===== src/rtl/buffer_access_sequencer.sv =====
// Sequences one byte/halfword/word host access into byte-wide buffer push/pop
// cycles, and turns flush requests into a single one-cycle clear command.
module buffer_access_sequencer #(
  parameter int unsigned BUFFER_DEPTH = 64
) (
  input  logic        clk,
  input  logic        n_rst,
  input  logic        start,
  input  logic        hwrite_req,
  input  logic [1:0]  hsize,
  input  logic [31:0] hwdata,
  input  logic [7:0]  rx_data,
  input  logic [6:0]  buffer_occupancy,
  input  logic        flush_req,
  output logic        get_rx_data,
  output logic        store_tx_data,
  output logic [7:0]  tx_data,
  output logic [31:0] hrdata_buf,
  output logic        busy,
  output logic        done,
  output logic        access_error,
  output logic        clear
);

  localparam logic [7:0] DepthW = 8'(BUFFER_DEPTH);

  typedef enum logic [2:0] {StIdle, StXfer, StDone, StErr, StFlush} state_e;

  state_e     state;
  logic [2:0] nbytes;
  logic [1:0] idx;
  logic       write;
  logic       flush_pend;

  logic [3:0] req_bytes;
  logic [7:0] occ_ext;
  logic [7:0] n_ext;
  logic       req_bad;
  logic       last_byte;

  always_comb begin
    req_bytes = 4'd1 << hsize;
    occ_ext   = {1'b0, buffer_occupancy};
    n_ext     = {4'b0000, req_bytes};
    // Reads need N bytes present; writes need N bytes of free space.
    req_bad   = (hsize == 2'd3) ||
                (!hwrite_req && (occ_ext < n_ext)) ||
                (hwrite_req && ((occ_ext + n_ext) > DepthW));
    last_byte = ({1'b0, idx} == (nbytes - 3'd1));
  end

  always_ff @(posedge clk or negedge n_rst) begin
    if (!n_rst) begin
      state      <= StIdle;
      nbytes     <= 3'd0;
      idx        <= 2'd0;
      write      <= 1'b0;
      flush_pend <= 1'b0;
      hrdata_buf <= 32'h0;
    end else begin
      unique case (state)
        StIdle: begin
          if (start) begin
            nbytes <= req_bytes[2:0];
            write  <= hwrite_req;
            idx    <= 2'd0;
            if (flush_req) flush_pend <= 1'b1;
            if (req_bad) begin
              state <= StErr;
            end else begin
              state <= StXfer;
              if (!hwrite_req) hrdata_buf <= 32'h0;
            end
          end else if (flush_req || flush_pend) begin
            state <= StFlush;
          end
        end
        StXfer: begin
          if (flush_req) flush_pend <= 1'b1;
          if (!write) hrdata_buf[{idx, 3'b000} +: 8] <= rx_data;
          if (last_byte) begin
            state <= StDone;
            idx   <= 2'd0;
          end else begin
            idx <= idx + 2'd1;
          end
        end
        StDone: begin
          state <= (flush_pend || flush_req) ? StFlush : StIdle;
        end
        StErr: begin
          // A pending flush is picked up from IDLE on the next cycle.
          if (flush_req) flush_pend <= 1'b1;
          state <= StIdle;
        end
        StFlush: begin
          flush_pend <= 1'b0;
          state      <= StIdle;
        end
        default: state <= StIdle;
      endcase
    end
  end

  assign busy          = (state != StIdle);
  assign done          = (state == StDone);
  assign access_error  = (state == StErr);
  assign clear         = (state == StFlush);
  assign store_tx_data = (state == StXfer) && write;
  assign get_rx_data   = (state == StXfer) && !write;
  assign tx_data       = store_tx_data ? hwdata[{idx, 3'b000} +: 8] : 8'h00;

endmodule


===== config.mk =====
export PLATFORM = ihp-sg13g2
export DESIGN_NAME = buffer_access_sequencer
export DESIGN_NICKNAME = d
export VERILOG_FILES = /design/src/rtl/buffer_access_sequencer.sv
export SDC_FILE = /design/constraint.sdc
export NUM_CORES = 1
export LEC_CHECK = 0
export BUFFER_PORTS_ARGS = -buffer_cell sg13g2_buf_4
export CORE_MARGIN = 22
export CORE_UTILIZATION = 39
export CTS_BUF_LIST = sg13g2_buf_8
export CTS_CLUSTER_SIZE = 7
export DETAILED_ROUTE_END_ITERATION = 10
export PLACE_DENSITY = 0.65
export SLEW_MARGIN = 20
export SYNTH_ARGS = -nofsm -noshare
export SYNTH_HDL_FRONTEND = slang
export SYNTH_SLANG_ARGS = --single-unit

===== constraint.sdc =====
create_clock -name clk -period 1.1 [get_ports clk]
set_input_delay 0.055 -clock clk [delete_from_list [all_inputs] [get_ports clk]]
set_output_delay 0.055 -clock clk [all_outputs]
set_load 0.005 [all_outputs]

==> impl_metrics.csv <==
group,metric,value,unit
power_and_ir_drop,p_per_area,1073,nW/um2
sta,max_freq,944.2,MHz
clock_tree,path_clk_slew,0.03,ns
hold_path,min_path_cells,3,
floorplanning,chipWidth,147.0,um
layout,n_fill_cell,595,
worst_setup_path,rr_worst_depth,6,
global_routing,gr-total-overflow,0,
sta,final.setup.worst_slack,0.04087,ns
sta,post-route-period-util,0.9628,
run,drv_cap,0,
worst_setup_path,critPathRequiredTime,1.15,ns
placed_design,place_ws,-0.05275,ns
clock_tree,clock_path_buffers,2,
worst_setup_path,worstReg2RegEnd,"hrdata_buf[18]$_DFFE_PN0P_",
layout,layout.cells.non_filler,387,
power_and_ir_drop,power,6.563,mW
floorplanning,taps,0,
clock_tree,cts_tree,"done",
layout,fin_util,0.5834,
detailed_routing,vias_per_cell,5.380,
hold_path,hp-start,"rx_data[3]",
floorplanning,die_y,147.0,um
sta,final.min_clock_period,1.059,ns
synthesis,synth_area,4135,um2
global_routing,grt_max_degree,9,
synthesis,avgSynthCellArea,16.28,um2
sta,hold_viol,0,
synthesis,synth_top_cell_area_share,0.4976,
placed_design,dp.cells,361,
worst_setup_path,path_cells,"nor2_2, buf_1, o21ai_1, nor3_2, buf_8, o21ai_1",
power_and_ir_drop,leakage,317.3,nW
clock_tree,htreeDepth,3,
placed_design,place_congestion,0.5987,
sta,tns,0,ns
worst_setup_path,cp-end-kind,"register",
layout,final_area,6116,um2
sta,slew_headroom,0.8708,
global_routing,antenna_found_initial,0,
global_routing,grt_first_pass_wirelength,15.20,mm
layout,drive_above_1_share,0.3618,
synthesis,synth.distinct_cells,30,
worst_setup_path,cp_max_fo,8,
synthesis,synthCells,254,
sta,rsz0062_at_grt,"yes",
detailed_routing,vias,2082,
sta,holdWs,0.05509,ns
floorplanning,dieArea,21600,um2
power_and_ir_drop,peakVddDrop,24.03,mV
hold_path,hold_path_class,"input port to register",
detailed_routing,routed_wl,10.12,mm
worst_setup_path,r2r-start,"state[2]$_DFFE_PN0P_",
worst_setup_path,cp_top_family,"simple AND/OR/NAND/NOR gates",
synthesis,synthTopCellsByArea,"dfrbpq_1, o21ai_1, mux4_1, nand2_1, inv_1",
detailed_routing,route.detailed.drc,0,
global_routing,grt_pass1_vias,2176,
worst_setup_path,cp_slowest_stage_delay,0.19,ns
placed_design,io_buffers,99,
worst_setup_path,cp_slowest_cell,"dfrbpq_2",
detailed_routing,wl_per_cell,26.16,um
synthesis,yosys_register_bits,42,
worst_setup_path,cpMostUsedCell,"o21ai_1",
worst_setup_path,cp.arrival,1.11,ns
worst_setup_path,criticalPathCategory,"register to register",
outcome,status,"finished clean",
sta,slew_violations,0,
floorplanning,rows,27,
synthesis,syn_nets,308,
clock_tree,cts_made_buffers,9,
layout,diodes,0,
hold_path,hold_end,"hrdata_buf[19]$_DFFE_PN0P_",
sta,clock_skew,0.003340,ns
sta,worst_pin_slew,0.3240,ns
detailed_routing,ant_nets,0,
layout,fin_nets,437,
floorplanning,initial_utilization,0.3944,
worst_setup_path,startpoint_type,"register",
detailed_routing,dr.pass1.iters,4,
clock_tree,cts.sinks,42,
detailed_routing,drt_iter0_drc,81,
placed_design,dp_hpwl,8.323,mm
synthesis,synth.largest_area_cell,"dfrbpq_1",
layout,area_delta_synth_final,47.92,%
global_routing,track_usage,0.06535,
placed_design,placed_cell_area,5634,um2
floorplanning,pin_count,100,
worst_setup_path,crit_buf_inv,2,
floorplanning,core,10480,um2
clock_tree,clock_latency,0.17,ns
synthesis,yosys_warnings,1,
sta,setup_viol,0,
clock_tree,cts_root_buffer,"buf_8",
synthesis,yosysSeqAreaShare,0.4976,
sta,drv_fanout,0,
worst_setup_path,r2r_slack,0.04,ns
[power by group]
part	total [mW]	internal, mW	switching [mW]
logic	2.41	1.45	0.960
registers	3.12	2.88	0.246
clock network	1.03	0.617	0.412
total	6.56	4.94	1.62
[worst register-to-register path, stage delays in order (launching register included)]
cell,delay [ns]
dfrbpq_2,0.19
nor2_2,0.14
buf_1,0.11
o21ai_1,0.16
nor3_2,0.17
buf_8,0.12
o21ai_1,0.06
[synth_stat cells]
library cell	number
nand4_1	1
nor2_2	1
buf_2	3
nor2b_1	14
nor3_1	8
mux2_1	3
buf_1	7
mux4_1	8
nor2_1	4
inv_1	37
o21ai_1	41
nand2_1	34
and2_1	8
a21o_1	2
a21oi_1	5
nand2b_1	5
nor4_2	2
or2_2	1
xnor2_1	1
dfrbpq_1	42
a221oi_1	2
nor2b_2	2
nand3_1	8
inv_2	1
or2_1	3
a22oi_1	1
nand3b_1	4
nor3_2	4
nor4_1	1
and3_1	1
[cells in the final DEF, fill, tap and decap left out, types with 5 or more instances in the layout]
master and n:
a21oi_1 5, and2_1 8, buf_1 16, buf_4 100
buf_8 17, dfrbpq_1 38, inv_1 43, mux4_1 8
nand2_1 34, nand2b_1 5, nand3_1 8, nor2b_1 10
nor2b_2 6, nor3_1 8, o21ai_1 41
[layout make-up]
cell class,count,area [um2],share of cell area
clock buffers,9,212.3,0.03471
clock inverters,6,32.66,0.005340
inverters,38,208.7,0.03411
multi-input cells,164,1805,0.2952
flip-flops and latches,42,2065,0.3376
repair buffers,128,1793,0.2931
[metal layers]
metal	up-vias	part of all wire	wire, um	track usage
Metal5	-	0	0	0
Metal4	0	0.0062	63	0
Metal3	18	0.46	4662	0.1045
Metal2	910	0.53	5397	0.1639
Metal1	1154	-	-	-
[what timing repair did]
item	4_1_cts	5_1_grt
pin swaps	6	4
resized for setup	6	11
setup buffers	4	7
setup endpoints to repair	29	43
hold buffers	0	0
[registers in the layout (all words and copies together), names as in the netlist]
| name | flops |
|---|---|
| hrdata_buf | 32 |
| nbytes | 3 |
| state | 3 |
| idx | 2 |
| flush_pend | 1 |
| write | 1 |
[cell families after synthesis]
group / Yosys count / synth area share
compound gates: 51 / 0.1167
xor+xnor: 1 / 0.003510
buf+inv: 48 / 0.06933
flops: 42 / 0.4976
mux: 11 / 0.08688
simple gates: 101 / 0.2260
[worst max-delay path by stage]
stage | start | endpoint | slack, ns | cells after the start
3_3_place_gp | buffer_occupancy[2] | hrdata_buf[15]$_DFFE_PN0P_ | -0.02 | 6
4_1_cts | state[1]$_DFFE_PN0P_ | tx_data[7] | 0.005 | 5
2_1_floorplan | state[0]$_DFFE_PN0P_ | hrdata_buf[10]$_DFFE_PN0P_ | 0.07 | 7
3_5_place_dp | buffer_occupancy[2] | hrdata_buf[28]$_DFFE_PN0P_ | -0.05 | 6
5_1_grt | state[2]$_DFFE_PN0P_ | tx_data[6] | -0.04 | 5
6_report | state[2]$_DFFE_PN0P_ | hrdata_buf[18]$_DFFE_PN0P_ | 0.04 | 6
Note: power is estimated with default switching activity, not from simulation.
